## config.mk

```make
export PLATFORM = ihp-sg13g2
export DESIGN_NAME = pipe_cla_sub
export DESIGN_NICKNAME = d
export VERILOG_FILES = /design/src/rtl/pipe_cla_sub_pkg.sv /design/src/rtl/sub_group4.sv /design/src/rtl/pipe_cla_sub.sv
export SDC_FILE = /design/constraint.sdc
export NUM_CORES = 1
export LEC_CHECK = 0
export ABC_AREA = 1
export BUFFER_PORTS_ARGS = -buffer_cell sg13g2_buf_2
export CORE_UTILIZATION = 63
export CTS_BUF_LIST = sg13g2_buf_4
export DETAILED_ROUTE_END_ITERATION = 8
export PLACE_DENSITY = 0.93
export SYNTH_ARGS = -nofsm -noshare
export SYNTH_HDL_FRONTEND = slang
export SYNTH_SLANG_ARGS = --single-unit
```

## constraint.sdc

```tcl
create_clock -name clk -period 4.76 [get_ports clk]
set_input_delay 0.238 -clock clk [delete_from_list [all_inputs] [get_ports clk]]
set_output_delay 0.238 -clock clk [all_outputs]
set_load 0.005 [all_outputs]
```

## src/rtl/pipe_cla_sub_pkg.sv

```systemverilog
// ============================================================================
// Module   : pipe_cla_sub_pkg
// Desc     : Shared ALU op encodings, group width and helpers for pipe_cla_sub.
// Revision : 1.0 - initial release
// ============================================================================
`default_nettype none

package pipe_cla_sub_pkg;

    localparam int c_grp_w = 4;
    localparam int c_op_w  = 2;

    typedef enum logic [c_op_w-1:0] {
        OP_SUB  = 2'd0,
        OP_SLT  = 2'd1,
        OP_SLTU = 2'd2,
        OP_SEQ  = 2'd3
    } op_e;

    // Compare-type ops always subtract with no incoming borrow.
    function automatic logic eff_borrow(input op_e op, input logic bin);
        return (op == OP_SUB) ? bin : 1'b0;
    endfunction

endpackage

`default_nettype wire

```

## src/rtl/sub_group4.sv

```systemverilog
// ============================================================================
// Module   : sub_group4
// Desc     : 4-bit borrow-lookahead group: group generate/propagate and the
//            local difference for a given group borrow-in.
// Revision : 1.0 - initial release
// ============================================================================
`default_nettype none

module sub_group4
    import pipe_cla_sub_pkg::*;
(
    input  logic [c_grp_w-1:0] a,
    input  logic [c_grp_w-1:0] b,
    input  logic               bin,
    output logic               g,
    output logic               p,
    output logic [c_grp_w-1:0] d
);

    logic [c_grp_w-1:0] w_bg;
    logic [c_grp_w-1:0] w_bp;
    logic [c_grp_w-1:0] w_bb;

    // A bit generates a borrow when a=0,b=1 and passes one through when a==b.
    assign w_bg = ~a & b;
    assign w_bp = ~(a ^ b);

    assign w_bb[0] = bin;
    assign w_bb[1] = w_bg[0] | (w_bp[0] & bin);
    assign w_bb[2] = w_bg[1] | (w_bp[1] & w_bg[0]) | (w_bp[1] & w_bp[0] & bin);
    assign w_bb[3] = w_bg[2] | (w_bp[2] & w_bg[1]) | (w_bp[2] & w_bp[1] & w_bg[0])
                   | (w_bp[2] & w_bp[1] & w_bp[0] & bin);

    assign g = w_bg[3] | (w_bp[3] & w_bg[2]) | (w_bp[3] & w_bp[2] & w_bg[1])
             | (w_bp[3] & w_bp[2] & w_bp[1] & w_bg[0]);
    assign p = &w_bp;
    assign d = a ^ b ^ w_bb;

endmodule

`default_nettype wire

```

## src/rtl/pipe_cla_sub.sv

```systemverilog
// ============================================================================
// Module   : pipe_cla_sub
// Desc     : Two-stage valid/ready pipelined borrow-lookahead subtractor with
//            SUB / SLT / SLTU / SEQ result selection and compare flags.
// Revision : 1.0 - initial release
// ============================================================================
`default_nettype none

module pipe_cla_sub
    import pipe_cla_sub_pkg::*;
#(
    parameter int WIDTH = 32,
    parameter int NGRP  = WIDTH / c_grp_w
) (
    input  logic             clk,
    input  logic             rst,
    input  logic             in_valid,
    output logic             in_ready,
    input  logic [WIDTH-1:0] a,
    input  logic [WIDTH-1:0] b,
    input  logic             bin,
    input  logic [1:0]       op,
    output logic             out_valid,
    input  logic             out_ready,
    output logic [WIDTH-1:0] result,
    output logic             bout,
    output logic             zero,
    output logic             lt_s,
    output logic             lt_u
);

    localparam int c_nsg = (NGRP + c_grp_w - 1) / c_grp_w;
    localparam int c_pad = c_nsg * c_grp_w;

    // ---------------- handshake ----------------
    logic w_s1_adv;
    logic w_s2_adv;
    logic r_s1_valid;
    logic r_s2_valid;

    assign w_s2_adv = !r_s2_valid | out_ready;
    assign w_s1_adv = !r_s1_valid | w_s2_adv;
    assign in_ready = w_s1_adv;

    // ---------------- stage 1: group generate / propagate ----------------
    logic [NGRP-1:0]  w_s1_g;
    logic [NGRP-1:0]  w_s1_p;
    logic [WIDTH-1:0] w_s1_d_unused;

    generate
        for (genvar gi = 0; gi < NGRP; gi++) begin : g_s1_grp
            sub_group4 u_grp (
                .a   (a[gi*c_grp_w +: c_grp_w]),
                .b   (b[gi*c_grp_w +: c_grp_w]),
                .bin (1'b0),
                .g   (w_s1_g[gi]),
                .p   (w_s1_p[gi]),
                .d   (w_s1_d_unused[gi*c_grp_w +: c_grp_w])
            );
        end
    endgenerate

    logic [WIDTH-1:0] r_s1_a;
    logic [WIDTH-1:0] r_s1_b;
    op_e              r_s1_op;
    logic             r_s1_cin;
    logic [NGRP-1:0]  r_s1_g;
    logic [NGRP-1:0]  r_s1_p;

    always_ff @(posedge clk or posedge rst) begin
        if (rst) begin
            r_s1_valid <= 1'b0;
            r_s1_a     <= '0;
            r_s1_b     <= '0;
            r_s1_op    <= OP_SUB;
            r_s1_cin   <= 1'b0;
            r_s1_g     <= '0;
            r_s1_p     <= '0;
        end else if (w_s1_adv) begin
            r_s1_valid <= in_valid;
            if (in_valid) begin
                r_s1_a   <= a;
                r_s1_b   <= b;
                r_s1_op  <= op_e'(op);
                r_s1_cin <= eff_borrow(op_e'(op), bin);
                r_s1_g   <= w_s1_g;
                r_s1_p   <= w_s1_p;
            end
        end
    end

    // ---------------- stage 2: two-level borrow lookahead ----------------
    // Padding groups generate nothing and propagate, so the top supergroup
    // borrow is the overall borrow-out.
    logic [c_pad-1:0] w_gx;
    logic [c_pad-1:0] w_px;
    logic [c_nsg-1:0] w_sg_g;
    logic [c_nsg-1:0] w_sg_p;
    logic [c_nsg:0]   w_sg_b;
    logic [NGRP-1:0]  w_grp_b;

    always_comb begin
        w_gx             = '0;
        w_px             = '1;
        w_gx[NGRP-1:0]   = r_s1_g;
        w_px[NGRP-1:0]   = r_s1_p;
    end

    always_comb begin
        w_sg_g = '0;
        w_sg_p = '0;
        for (int s = 0; s < c_nsg; s++) begin
            w_sg_p[s] = &w_px[s*c_grp_w +: c_grp_w];
            w_sg_g[s] = w_gx[s*c_grp_w+3]
                      | (w_px[s*c_grp_w+3] & w_gx[s*c_grp_w+2])
                      | (w_px[s*c_grp_w+3] & w_px[s*c_grp_w+2] & w_gx[s*c_grp_w+1])
                      | (w_px[s*c_grp_w+3] & w_px[s*c_grp_w+2] & w_px[s*c_grp_w+1]
                         & w_gx[s*c_grp_w]);
        end
    end

    always_comb begin
        logic t;
        logic term;
        t         = 1'b0;
        term      = 1'b0;
        w_sg_b    = '0;
        w_sg_b[0] = r_s1_cin;
        for (int s = 1; s <= c_nsg; s++) begin
            term = r_s1_cin;
            for (int k = 0; k < s; k++) term = term & w_sg_p[k];
            t = term;
            for (int j = 0; j < s; j++) begin
                term = w_sg_g[j];
                for (int k = j + 1; k < s; k++) term = term & w_sg_p[k];
                t = t | term;
            end
            w_sg_b[s] = t;
        end
    end

    always_comb begin
        logic t;
        logic term;
        int   base;
        t       = 1'b0;
        term    = 1'b0;
        base    = 0;
        w_grp_b = '0;
        for (int gi = 0; gi < NGRP; gi++) begin
            base = (gi / c_grp_w) * c_grp_w;
            term = w_sg_b[gi / c_grp_w];
            for (int k = base; k < gi; k++) term = term & w_px[k];
            t = term;
            for (int j = base; j < gi; j++) begin
                term = w_gx[j];
                for (int k = j + 1; k < gi; k++) term = term & w_px[k];
                t = t | term;
            end
            w_grp_b[gi] = t;
        end
    end

    logic [WIDTH-1:0] w_diff;
    logic [NGRP-1:0]  w_s2_g_unused;
    logic [NGRP-1:0]  w_s2_p_unused;

    generate
        for (genvar gi = 0; gi < NGRP; gi++) begin : g_s2_grp
            sub_group4 u_grp (
                .a   (r_s1_a[gi*c_grp_w +: c_grp_w]),
                .b   (r_s1_b[gi*c_grp_w +: c_grp_w]),
                .bin (w_grp_b[gi]),
                .g   (w_s2_g_unused[gi]),
                .p   (w_s2_p_unused[gi]),
                .d   (w_diff[gi*c_grp_w +: c_grp_w])
            );
        end
    endgenerate

    logic             w_bout;
    logic             w_ovf;
    logic             w_lts;
    logic             w_zero;
    logic [WIDTH-1:0] w_res;

    assign w_bout = w_sg_b[c_nsg];
    assign w_ovf  = (r_s1_a[WIDTH-1] ^ r_s1_b[WIDTH-1]) & (r_s1_a[WIDTH-1] ^ w_diff[WIDTH-1]);
    assign w_lts  = w_diff[WIDTH-1] ^ w_ovf;
    assign w_zero = ~|w_diff;

    always_comb begin
        w_res = '0;
        case (r_s1_op)
            OP_SUB:  w_res    = w_diff;
            OP_SLT:  w_res[0] = w_lts;
            OP_SLTU: w_res[0] = w_bout;
            OP_SEQ:  w_res[0] = w_zero;
            default: w_res    = '0;
        endcase
    end

    logic [WIDTH-1:0] r_result;
    logic             r_bout;
    logic             r_zero;
    logic             r_lt_s;
    logic             r_lt_u;

    always_ff @(posedge clk or posedge rst) begin
        if (rst) begin
            r_s2_valid <= 1'b0;
            r_result   <= '0;
            r_bout     <= 1'b0;
            r_zero     <= 1'b0;
            r_lt_s     <= 1'b0;
            r_lt_u     <= 1'b0;
        end else if (w_s2_adv) begin
            r_s2_valid <= r_s1_valid;
            if (r_s1_valid) begin
                r_result <= w_res;
                r_bout   <= w_bout;
                r_zero   <= w_zero;
                r_lt_s   <= w_lts;
                r_lt_u   <= w_bout;
            end
        end
    end

    assign out_valid = r_s2_valid;
    assign result    = r_result;
    assign bout      = r_bout;
    assign zero      = r_zero;
    assign lt_s      = r_lt_s;
    assign lt_u      = r_lt_u;

endmodule

`default_nettype wire

```

==> out/qor.csv, run 1 <==
stage,metric,value,unit
detailed_routing,wirelength,22.2,mm
floorplan,die-area,29100,um2
global_route,grt_max_degree,17,
global_route,track_usage,10.6,%
synthesis,synth_nets,837,
detailed_routing,wl_per_cell,23.2,um
cells_and_area,layout_common_cells,"nand2_1 (140), dfrbpq_1 (120), o21ai_1 (114)",
detailed_routing,firstDrtPassIters,4,
sta,fin_tns_setup,0,ps
floorplan,coreArea,17800,um2
hold_path,hp-class,input port to flip-flop,
synthesis,synth_area_per_cell,15.1,um2
placed_design,dp.cells,903,
placed_design,port_buffers,108,
worst_setup_path,required,5010,ps
detailed_routing,vias,5578,
sta,setup_violations,0,
sta,setup_slack,2920,ps
detailed_routing,highest_layer,Metal5,
cts,clk_latency,380,ps
synthesis,synthXorXnorAreaFrac,8.04,%
floorplan,die_h,170,um
synthesis,synthFlopType,dfrbpq_1,
sta,final_max_slew_viol_count,0,
worst_setup_path,cp_common_cell,nand2_2,
sta,rsz0062_at_grt,no,
outcome,status,"finished, violations left",
synthesis,synth_cells,766,
synthesis,yosysTopAreaCell,dfrbpq_1,
placed_design,dp.final_hpwl,17.1,mm
global_route,antenna_found_initial,0,
global_route,grt_pass1_wl,35.0,mm
worst_setup_path,critPathMaxStageDelay,190,ps
detailed_routing,drc,0,
worst_setup_path,critPathCaptureType,flip-flop,
cts,cts_hold_buf,0,
sta,hold_viol_final,0,
cells_and_area,layout.cells.non_filler,960,
synthesis,synth_compound_area_share,11.9,%
detailed_routing,wl_metal2,12.1,mm
sta,finClkSkew,11.3,ps
floorplan,dieWidth,170,um
cts,root_buffer,buf_4,
sta,drv_fanout,1,
cts,cts_setup_buffers,0,
detailed_routing,dr_wl_metal4,1.12,mm
synthesis,ys_seq_area_share,50.9,%
worst_setup_path,crit_slowest_cell,dfrbpq_1,
detailed_routing,final_antenna_net_count,0,
cts,numClockSinks,120,
placed_design,dp_slack,2940,ps
cells_and_area,diodes,0,
cts,numCtsBuffers,49,
sta,max_freq,542,MHz
worst_setup_path,path_class,flip-flop to flip-flop,
outcome,violations,fanout limit,
floorplan,row_count,35,
power,power_density,220,nW/um2
placed_design,gp_congestion,0.506,
worst_setup_path,path_cells,"inv_2, nand2_1, a21oi_2, nor2_1, a21oi_1, nor2b_1, a21oi_1, xnor2_1, nand3_1, nor2_2, nand3_1, nor2_1, nor2b_2, nand2_2, nor2_2, nand2_2, nand2_2, nand2_2, a21oi_2",
cells_and_area,drive_gt1_share,21.0,%
floorplan,initial_core_util,64.8,%
synthesis,ys_types,25,
synthesis,muxShareOfSynthArea,2.04,%
sta,slew_headroom,84.0,%
global_route,grt_pass1_vias,5465,
cts,cts_tree,done,
synthesis,synth-seq-cells,120,
synthesis,synthSimpleGateAreaFrac,20.8,%
detailed_routing,route.metal3.wl,9.06,mm
power,p_leak,0.364,uW
detailed_routing,viasPerCell,5.81,
cts,cts.path.max_buffers,3,
sta,min_period,1840,ps
sta,period_share,38.8,%
synthesis,synth_comb_area_leader,simple AND/OR/NAND/NOR gates,
floorplan,io-pin-count,109,
cts,clk_pin_slew,40,ps
worst_setup_path,cp.arrival,2090,ps
synthesis,synth_area,11600,um2
cts,cts_resized,0,
synthesis,synth.top_cell.area_share,50.9,%
worst_setup_path,crit_fanout,2,
cells_and_area,syn2layout_area_growth,16.8,%
sta,tightest_slew,402,ps
job,cap_violations,0,
synthesis,yosysWarningCount,1,
worst_setup_path,startpoint_type,flip-flop,
cts,htree_levels,5,
global_route,grt_overflow_total,0,
synthesis,synth.area.top_cells,"dfrbpq_1 (51%), o21ai_1 (8.9%), nand2_1 (8.8%)",
floorplan,tap-cell-count,0,
cells_and_area,nNetsFinal,1025,
detailed_routing,first_iter_violations,395,
cells_and_area,final_common_cell,nand2_1,
power,peakVddDrop,3.70,mV
==> sequential cells by signal, indices dropped and copies added (netlist names), 2 cells and up <==
name     count
r_s1_p       8
r_s1_a      32
result      32
r_s1_b      32
r_s1_g       8
r_s1_op      2
==> worst paths after layout <==
path	endpoint	start	cells past startpoint	slack (ps)
worst max register to register	result[0]$_DFFE_PP0P_	r_s1_b[0]$_DFFE_PP0P_	19	2920
worst max-delay path	result[0]$_DFFE_PP0P_	r_s1_b[0]$_DFFE_PP0P_	19	2920
max in group asynchronous	r_s1_b[23]$_DFFE_PP0P_	rst	6	3580
worst min register to register	result[2]$_DFFE_PP0P_	result[2]$_DFFE_PP0P_	2	290
min in group asynchronous	result[15]$_DFFE_PP0P_	rst	2	210
worst min-delay path	r_s1_a[18]$_DFFE_PP0P_	a[18]	3	60
==> per-stage QoR <==
| stage | instance area, um2 | total power (uW) | hold slack (ps) | util, % |
|---|---|---|---|---|
| 5_1_grt | 13500 | 3120 | 29.3 | 75.7 |
| 6_report | 13500 | 2970 | 58.6 | 75.7 |
| 3_5_place_dp | 12700 | 2310 | 281 | 71.4 |
| 2_1_floorplan | 11600 | 2090 | 268 | - |
| 4_1_cts | 13500 | 2970 | 39.4 | 75.7 |
| 3_3_place_gp | 12700 | 2290 | 279 | 71.4 |
==> where the power goes <==
group          switching [uW]  internal (uW)  total, uW
combinational             345            262        608
clock                     282            379        662
sequential               86.7           1620       1700
==> cells by family after synthesis <==
logic type      count (synthesis)
xor+xnor                       64
simple gates                  295
mux                            13
flops                         120
compound gates                145
buf+inv                       129
==> area by class of cell <==
| cell class | count | area [um2] |
|---|---|---|
| sequential | 120 | 5880 |
| multi-input combinational | 517 | 4930 |
| fill | 767 | 4340 |
| timing repair buffer | 160 | 1360 |
| clock buffer | 49 | 711 |
| inverter | 106 | 581 |
| clock inverter | 8 | 43.5 |
==> synth_stat cells (all sizes together) (7+ instances only) <==
cell	count
a21oi	22
a221oi	7
buf	23
dfrbpq	120
inv	106
mux2	13
nand2	174
nand2b	20
nand3	19
nor2	64
nor2b	8
nor3	8
o21ai	114
xnor2	54
xor2	10
==> worst max-delay path: cells and delay by family (launching register included) <==
kind	cells	cell delay (ps)
XOR/XNOR	1	160
AND/OR/NAND/NOR	13	960
flip-flops	1	190
buffers and inverters	1	40
AO/OA/AOI/OAI	4	380
==> per-layer routing <==
metal   vias to the layer above  track usage [%]
Metal5                        -                0
Metal4                        3            0.220
Metal3                      207             15.1
Metal2                     2459             28.5
Metal1                     2909                -
(Power assumes the default switching activity.)
==> run 2: changes to the inputs <==
- CORE_UTILIZATION: 63 -> 53
- PLACE_DENSITY: 0.93 -> 0.83
- clock period: 4.76 -> 1.55 ns (I/O delays scaled with it)
==> run 2 against run 1 <==
  * Sequential cell count did not move
  * Worst setup slack got worse by 3200 ps
  * Cell count rose by 18%
  * Die area rose by 15%
  * Sequential share of layout area fell by 5.6 points
  * Largest cell class unchanged
  * Critical path type unchanged
  * Critical endpoint unchanged
  * Clock-buffer cell count did not move
  * The flow finishes with violations (fanout limit, setup timing)
  * Global-route usage fell by 0.23 points
  * Power rose to 3.3 times the previous value
  * Critical path depth rose by 6
==> out/qor.csv, run 2 (synthesis results as in run 1) <==
stage,metric,value,unit,change
cells_and_area,diodes,0,,unchanged
global_route,grt_pass1_wl,39.5,mm,was 35.0 mm
outcome,violations,"fanout limit, setup timing",,was fanout limit
detailed_routing,drc,0,,unchanged
sta,setup_slack,-285,ps,was 2920 ps
sta,hold_viol_final,0,,unchanged
cts,numCtsBuffers,49,,unchanged
detailed_routing,wl_per_cell,22.3,um,was 23.2 um
worst_setup_path,reg2regPathDepth,25,,was 19
cts,cts_tree,done,,unchanged
power,p_leak,0.475,uW,was 0.364 uW
global_route,grt_pass1_vias,6153,,was 5465
floorplan,die-area,33400,um2,was 29100 um2
detailed_routing,viasPerCell,5.48,,was 5.81
global_route,track_usage,10.4,%,was 10.6%
worst_setup_path,reg2reg_slack,-290,ps,was 2920 ps
sta,setup_violations,7,,was 0
outcome,status,"finished, violations left",,unchanged
detailed_routing,wl_metal2,13.5,mm,was 12.1 mm
cts,clk_latency,390,ps,was 380 ps
floorplan,dieWidth,183,um,was 170 um
worst_setup_path,cp.arrival,2100,ps,was 2090 ps
floorplan,die_h,183,um,was 170 um
detailed_routing,route.metal3.wl,10.1,mm,was 9.06 mm
placed_design,gp_congestion,0.495,,was 0.506
placed_design,port_buffers,108,,unchanged
floorplan,tap-cell-count,0,,unchanged
cells_and_area,layout_common_cells,"buf_1 (142), nand2_1 (122), buf_2 (118)",,"was nand2_1 (140), dfrbpq_1 (120), o21ai_1 (114)"
global_route,grt_max_degree,17,,unchanged
worst_setup_path,critPathCaptureType,flip-flop,,unchanged
cts,clk_pin_slew,40,ps,about the same
detailed_routing,final_antenna_net_count,0,,unchanged
detailed_routing,dr_wl_metal4,1.67,mm,was 1.12 mm
floorplan,row_count,38,,was 35
sta,hold-worst-slack,65.2,ps,was 58.6 ps
sta,tightest_slew,345,ps,was 402 ps
cells_and_area,nNetsFinal,1197,,was 1025
cts,numClockSinks,120,,unchanged
worst_setup_path,startpoint_type,flip-flop,,unchanged
cts,htree_levels,5,,unchanged
global_route,antenna_found_initial,0,,unchanged
sta,period_share,118,%,was 38.8%
worst_setup_path,crit_path_end,result[0]$_DFFE_PP0P_,,unchanged
cells_and_area,final_common_cell,buf_1,,was nand2_1
worst_setup_path,required,1810,ps,was 5010 ps
worst_setup_path,crit_fanout,3,,was 2
cts,root_buffer,buf_4,,unchanged
worst_setup_path,cp-startpoint,r_s1_cin$_DFFE_PP0P_,,was r_s1_b[0]$_DFFE_PP0P_
worst_setup_path,rr_endpoint,result[0]$_DFFE_PP0P_,,unchanged
sta,finClkSkew,16.9,ps,was 11.3 ps
cells_and_area,drive_gt1_share,20.9,%,was 21.0%
global_route,grt_overflow_total,0,,unchanged
detailed_routing,vias,6205,,was 5578
sta,drv_fanout,1,,unchanged
worst_setup_path,rr_startpoint,r_s1_cin$_DFFE_PP0P_,,was r_s1_b[0]$_DFFE_PP0P_
cts,cts.path.max_buffers,3,,unchanged
sta,min_period,1840,ps,about the same
power,peakVddDrop,13.2,mV,was 3.70 mV
floorplan,io-pin-count,109,,unchanged
floorplan,initial_core_util,54.6,%,was 64.8%
placed_design,dp.final_hpwl,17.9,mm,was 17.1 mm
sta,final_max_slew_viol_count,0,,unchanged
detailed_routing,wirelength,25.3,mm,was 22.2 mm
sta,rsz0062_at_grt,yes,,was no
sta,max_freq,545,MHz,was 542 MHz
job,cap_violations,0,,unchanged
sta,slew_headroom,86.3,%,was 84.0%
cells_and_area,final_util,73.3,%,was 75.7%
detailed_routing,first_iter_violations,389,,was 395
worst_setup_path,path_class,flip-flop to flip-flop,,unchanged
sta,fin_tns_setup,-1290,ps,was 0 ps
hold_path,hp-class,input port to flip-flop,,unchanged
detailed_routing,firstDrtPassIters,4,,unchanged
cells_and_area,syn2layout_area_growth,34.2,%,was 16.8%
floorplan,coreArea,21200,um2,was 17800 um2
power,power_density,624,nW/um2,was 220 nW/um2
==> run 2: cell types whose count changed in the layout (fill, tap and decap cells not counted), moves of 2 or more <==
cell / previous run / this run
dlygate4sd3_1: 0 / 69
buf_2: 108 / 118
nand2_1: 140 / 122
buf_1: 52 / 142
dfrbpq_1: 120 / 117
buf_8: 0 / 2
nand2_2: 34 / 52
dfrbpq_2: 0 / 3
==> run 2: through the flow <==
step / cell area, um2 / instances / total power (uW) / worst slack, ps
floorplan: 11600 / 766 / 6400 / -10.2
global placement: 13400 / 983 / 7300 / -148
detailed placement: 13400 / 983 / 7370 / -241
CTS: 15500 / 1133 / 9630 / -214
global route: 15500 / 1132 / 10200 / -446
finish: 15500 / 1132 / 9670 / -285
==> run 2: how the worst min path moves through the flow <==
stage,startpoint,to,slack [ps],depth (start not counted)
floorplan,bin,r_s1_cin$_DFFE_PP0P_,190,2
global placement,a[18],r_s1_a[18]$_DFFE_PP0P_,270,3
detailed placement,a[18],r_s1_a[18]$_DFFE_PP0P_,270,3
CTS,in_valid,r_s1_a[28]$_DFFE_PP0P_,50,4
global route,in_valid,r_s1_a[28]$_DFFE_PP0P_,60,4
finish,in_valid,r_s1_a[28]$_DFFE_PP0P_,70,4
==> run 2: worst max-delay path, stage by stage (launching register included) <==
cell,delay [ps]
dfrbpq_2,190
nand2_2,40
nand2_2,60
nand2_2,40
nand2_2,60
nand2_2,40
nand2_2,70
nand2_2,40
nand2_2,60
nand2_1,40
o21ai_1,70
nand2_1,60
nand2_2,70
nand2_2,40
nand2_2,50
xnor2_1,120
buf_1,90
nor2_1,90
nand2_1,90
nor2b_2,70
nand2_2,50
nor2_2,60
nand2_2,60
nand2_2,40
nand2_2,50
a21oi_2,60
==> run 2: layer usage <==
layer,vias up,GRT usage [%],share of wire [%]
Metal1,3251,-,-
Metal2,2692,28.0,53
Metal3,260,14.4,40
Metal4,2,0.672,6.6
Metal5,-,0,0.0040
==> run 2: power by group <==
group	total (uW)	switching (uW)	internal, uW
sequential	5210	249	4960
combinational	2440	1260	1180
clock	2020	857	1160
==> run 2: area by class of cell <==
class	instances	area [um2]
Clock buffer	49	711
Clock inverter	8	43.5
Fill cell	923	5660
Inverter	106	582
Multi-Input combinational cell	517	5000
Sequential cell	120	5880
Timing Repair Buffer	332	3290
==> run 2: timing repair <==
item	CTS	global route
hold buffers	69	0
setup endpoints to repair	6	12
gates resized for setup	7	16
setup buffers	24	7
pin swaps	6	3
hold endpoints to repair	84	0
==> run 3: changes to the inputs <==
- REMOVE_ABC_BUFFERS: default -> 1
==> run 3 against run 2 <==
  * Clock-buffer cell count stayed put
  * Die area stayed put
  * Critical path type unchanged
  * Highest routed layer unchanged
  * Sequential share of layout area is 0.51 points higher
  * Combinational power is 8.2% lower
  * Worst setup slack better by 43 ps
  * Non-clock buffer count is 22 lower
  * Clock power hardly changed
  * The run still ends with fanout limit, setup timing unresolved
  * Sequential power hardly changed
  * Register-to-register slack better by 40 ps
==> out/qor.csv, run 3 (synthesis results as in run 1) <==
stage,metric,value,unit,change
outcome,status,"finished, violations left",,unchanged
outcome,violations,"fanout limit, setup timing",,unchanged
cells_and_area,final_area,15300,um2,was 15500 um2
detailed_routing,final_antenna_net_count,0,,unchanged
detailed_routing,wirelength,24.9,mm,was 25.3 mm
floorplan,coreArea,21200,um2,unchanged
detailed_routing,vias,6132,,was 6205
floorplan,die-area,33400,um2,unchanged
worst_setup_path,path_class,flip-flop to flip-flop,,unchanged
detailed_routing,first_iter_violations,377,,was 389
global_route,antenna_found_initial,0,,unchanged
sta,min_period,1790,ps,was 1840 ps
sta,tightest_slew,239,ps,was 345 ps
global_route,grt_pass1_wl,39.0,mm,was 39.5 mm
cells_and_area,drive_gt1_share,20.1,%,was 20.9%
sta,final_max_slew_viol_count,0,,unchanged
power,switching_power,2310,uW,was 2360 uW
cells_and_area,final_common_cell,nand2_1,,was buf_1
detailed_routing,firstDrtPassIters,5,,was 4
cts,clk_latency,390,ps,about the same
cells_and_area,multi_input_area,4980,um2,was 5000 um2
placed_design,dp.final_hpwl,17.5,mm,was 17.9 mm
sta,period_share,116,%,was 118%
floorplan,row_count,38,,unchanged
cells_and_area,diodes,0,,unchanged
cells_and_area,layout_common_cells,"nand2_1 (130), buf_1 (127), dfrbpq_1 (118)",,"was buf_1 (142), nand2_1 (122), buf_2 (118)"
placed_design,gp_congestion,0.501,,was 0.495
global_route,grt_pass1_vias,6120,,was 6153
global_route,grt_overflow_total,0,,unchanged
sta,drv_fanout,1,,unchanged
power,p_clk_share,21.4,%,was 20.9%
placed_design,port_buffers,108,,unchanged
cells_and_area,final_util,72.3,%,was 73.3%
cts,cts.path.max_buffers,3,,unchanged
cts,clk_pin_slew,40,ps,about the same
power,p_int,7200,uW,was 7310 uW
placed_design,placed_area,13300,um2,was 13400 um2
worst_setup_path,reg2regPathDepth,24,,was 25
cells_and_area,fillers,901,,was 923
sta,setup_slack,-242,ps,was -285 ps
floorplan,die_h,183,um,unchanged
floorplan,dieWidth,183,um,unchanged
detailed_routing,wl_per_cell,22.4,um,was 22.3 um
worst_setup_path,cp.arrival,2050,ps,was 2100 ps
power,pwr-share-seq,55.0,%,was 53.9%
cts,numCtsBuffers,49,,unchanged
sta,hold_viol_final,0,,unchanged
hold_path,holdPathStages,5,,was 4
power,power_density,622,nW/um2,was 624 nW/um2
power,peakVddDrop,9.81,mV,was 13.2 mV
job,cap_violations,0,,unchanged
cts,numClockSinks,120,,unchanged
floorplan,initial_core_util,54.6,%,unchanged
global_route,track_usage,10.0,%,was 10.4%
sta,slew_headroom,90.5,%,was 86.3%
sta,fin_tns_setup,-844,ps,was -1290 ps
cts,htree_levels,5,,unchanged
worst_setup_path,startpoint_type,flip-flop,,unchanged
floorplan,tap-cell-count,0,,unchanged
power,p_leak,0.490,uW,was 0.475 uW
floorplan,io-pin-count,109,,unchanged
worst_setup_path,required,1810,ps,about the same
power,switching_share,24.3,%,was 24.4%
power,combPwrFrac,23.6,%,was 25.2%
detailed_routing,drc,0,,unchanged
cells_and_area,syn2layout_area_growth,32.3,%,was 34.2%
sta,max_freq,558,MHz,was 545 MHz
worst_setup_path,critPathCaptureType,flip-flop,,unchanged
sta,rsz0062_at_grt,yes,,unchanged
cells_and_area,final-seq-area,5880,um2,about the same
sta,finClkSkew,16.4,ps,was 16.9 ps
cts,root_buffer,buf_4,,unchanged
global_route,grt_max_degree,17,,unchanged
sta,setup_violations,6,,was 7
cells_and_area,nNetsFinal,1175,,was 1197
hold_path,hp-class,input port to flip-flop,,unchanged
worst_setup_path,crit_fanout,3,,unchanged
cts,cts_tree,done,,unchanged
detailed_routing,viasPerCell,5.52,,was 5.48
[run 3: cell types whose count changed in the layout (fill, tap and decap cells not counted), sizes merged]
cell,previous run,this run
buf,312,290
[run 3: per-stage QoR]
step | total power, uW | setup slack, ps | hold slack [ps] | instances
floorplan | 6430 | -1880 | 186 | 743
global placement | 7240 | -195 | 272 | 973
detailed placement | 7310 | -238 | 277 | 973
CTS | 9470 | -196 | 132 | 1113
global route | 9950 | -386 | 114 | 1110
finish | 9510 | -242 | 113 | 1110
[run 3: final timing paths]
kind	start	slack (ps)	end
worst min register to register	r_s1_a[26]$_DFFE_PP0P_	290	r_s1_a[26]$_DFFE_PP0P_
worst min-delay path	in_valid	110	r_s1_a[19]$_DFFE_PP0P_
worst max-delay path	r_s1_cin$_DFFE_PP0P_	-240	result[0]$_DFFE_PP0P_
min in group asynchronous	rst	150	result[22]$_DFFE_PP0P_
max in group asynchronous	rst	970	r_s1_a[9]$_DFFE_PP0P_
worst max register to register	r_s1_cin$_DFFE_PP0P_	-240	result[0]$_DFFE_PP0P_
[run 3: final cells by class]
cell class	count	share of cell area [%]
flip-flops and latches	120	38.5
clock buffers	49	4.65
clock inverters	8	0.285
repair buffers	310	20.2
multi-input cells	517	32.6
inverters	106	3.80
[run 3: power groups by stage]
stage          registers [uW]  clock network, uW  logic (uW)
6_report                 5230               2030        2240
5_1_grt                  5280               2180        2490
4_1_cts                  5230               2020        2220
3_5_place_dp             5260                  0        2050
3_3_place_gp             5240                  0        2000
2_1_floorplan            5220                  0        1210
[run 3: timing repair]
action                     in CTS  in global routing
setup endpoints to repair       7                 13
resized for setup               7                  8
hold endpoints to repair       81                  0
hold buffers                   69                  0
pin swaps                       3                  8
setup buffers                  15                 10
[run 3: layer usage]
layer / GRT usage (%) / wire length, um / share of wire (%) / vias up
Metal1: - / - / - / 3209
Metal2: 27.5 / 14100 / 57 / 2736
Metal3: 13.7 / 9510 / 38 / 181
Metal4: 0.645 / 1240 / 5.0 / 6
Metal5: 0 / 25 / 0.10 / -
[run 3: worst max-delay path, cell delays in order, from the launching register on]
cell	delay [ps]
dfrbpq_2	190
nand2_2	40
nand2_2	70
nand2_2	40
nand2_2	60
nand2_2	40
nand2_2	60
nand2_2	40
nand2_2	70
nand2_2	50
nand2_2	70
nand2_2	40
nand2_2	80
buf_1	90
xnor2_1	110
nor2_1	70
nand2_1	80
nor2_2	50
nor2b_2	110
nand2_2	60
nor2_2	50
nand2_2	60
nand2_2	40
nand2_2	50
a21oi_2	60
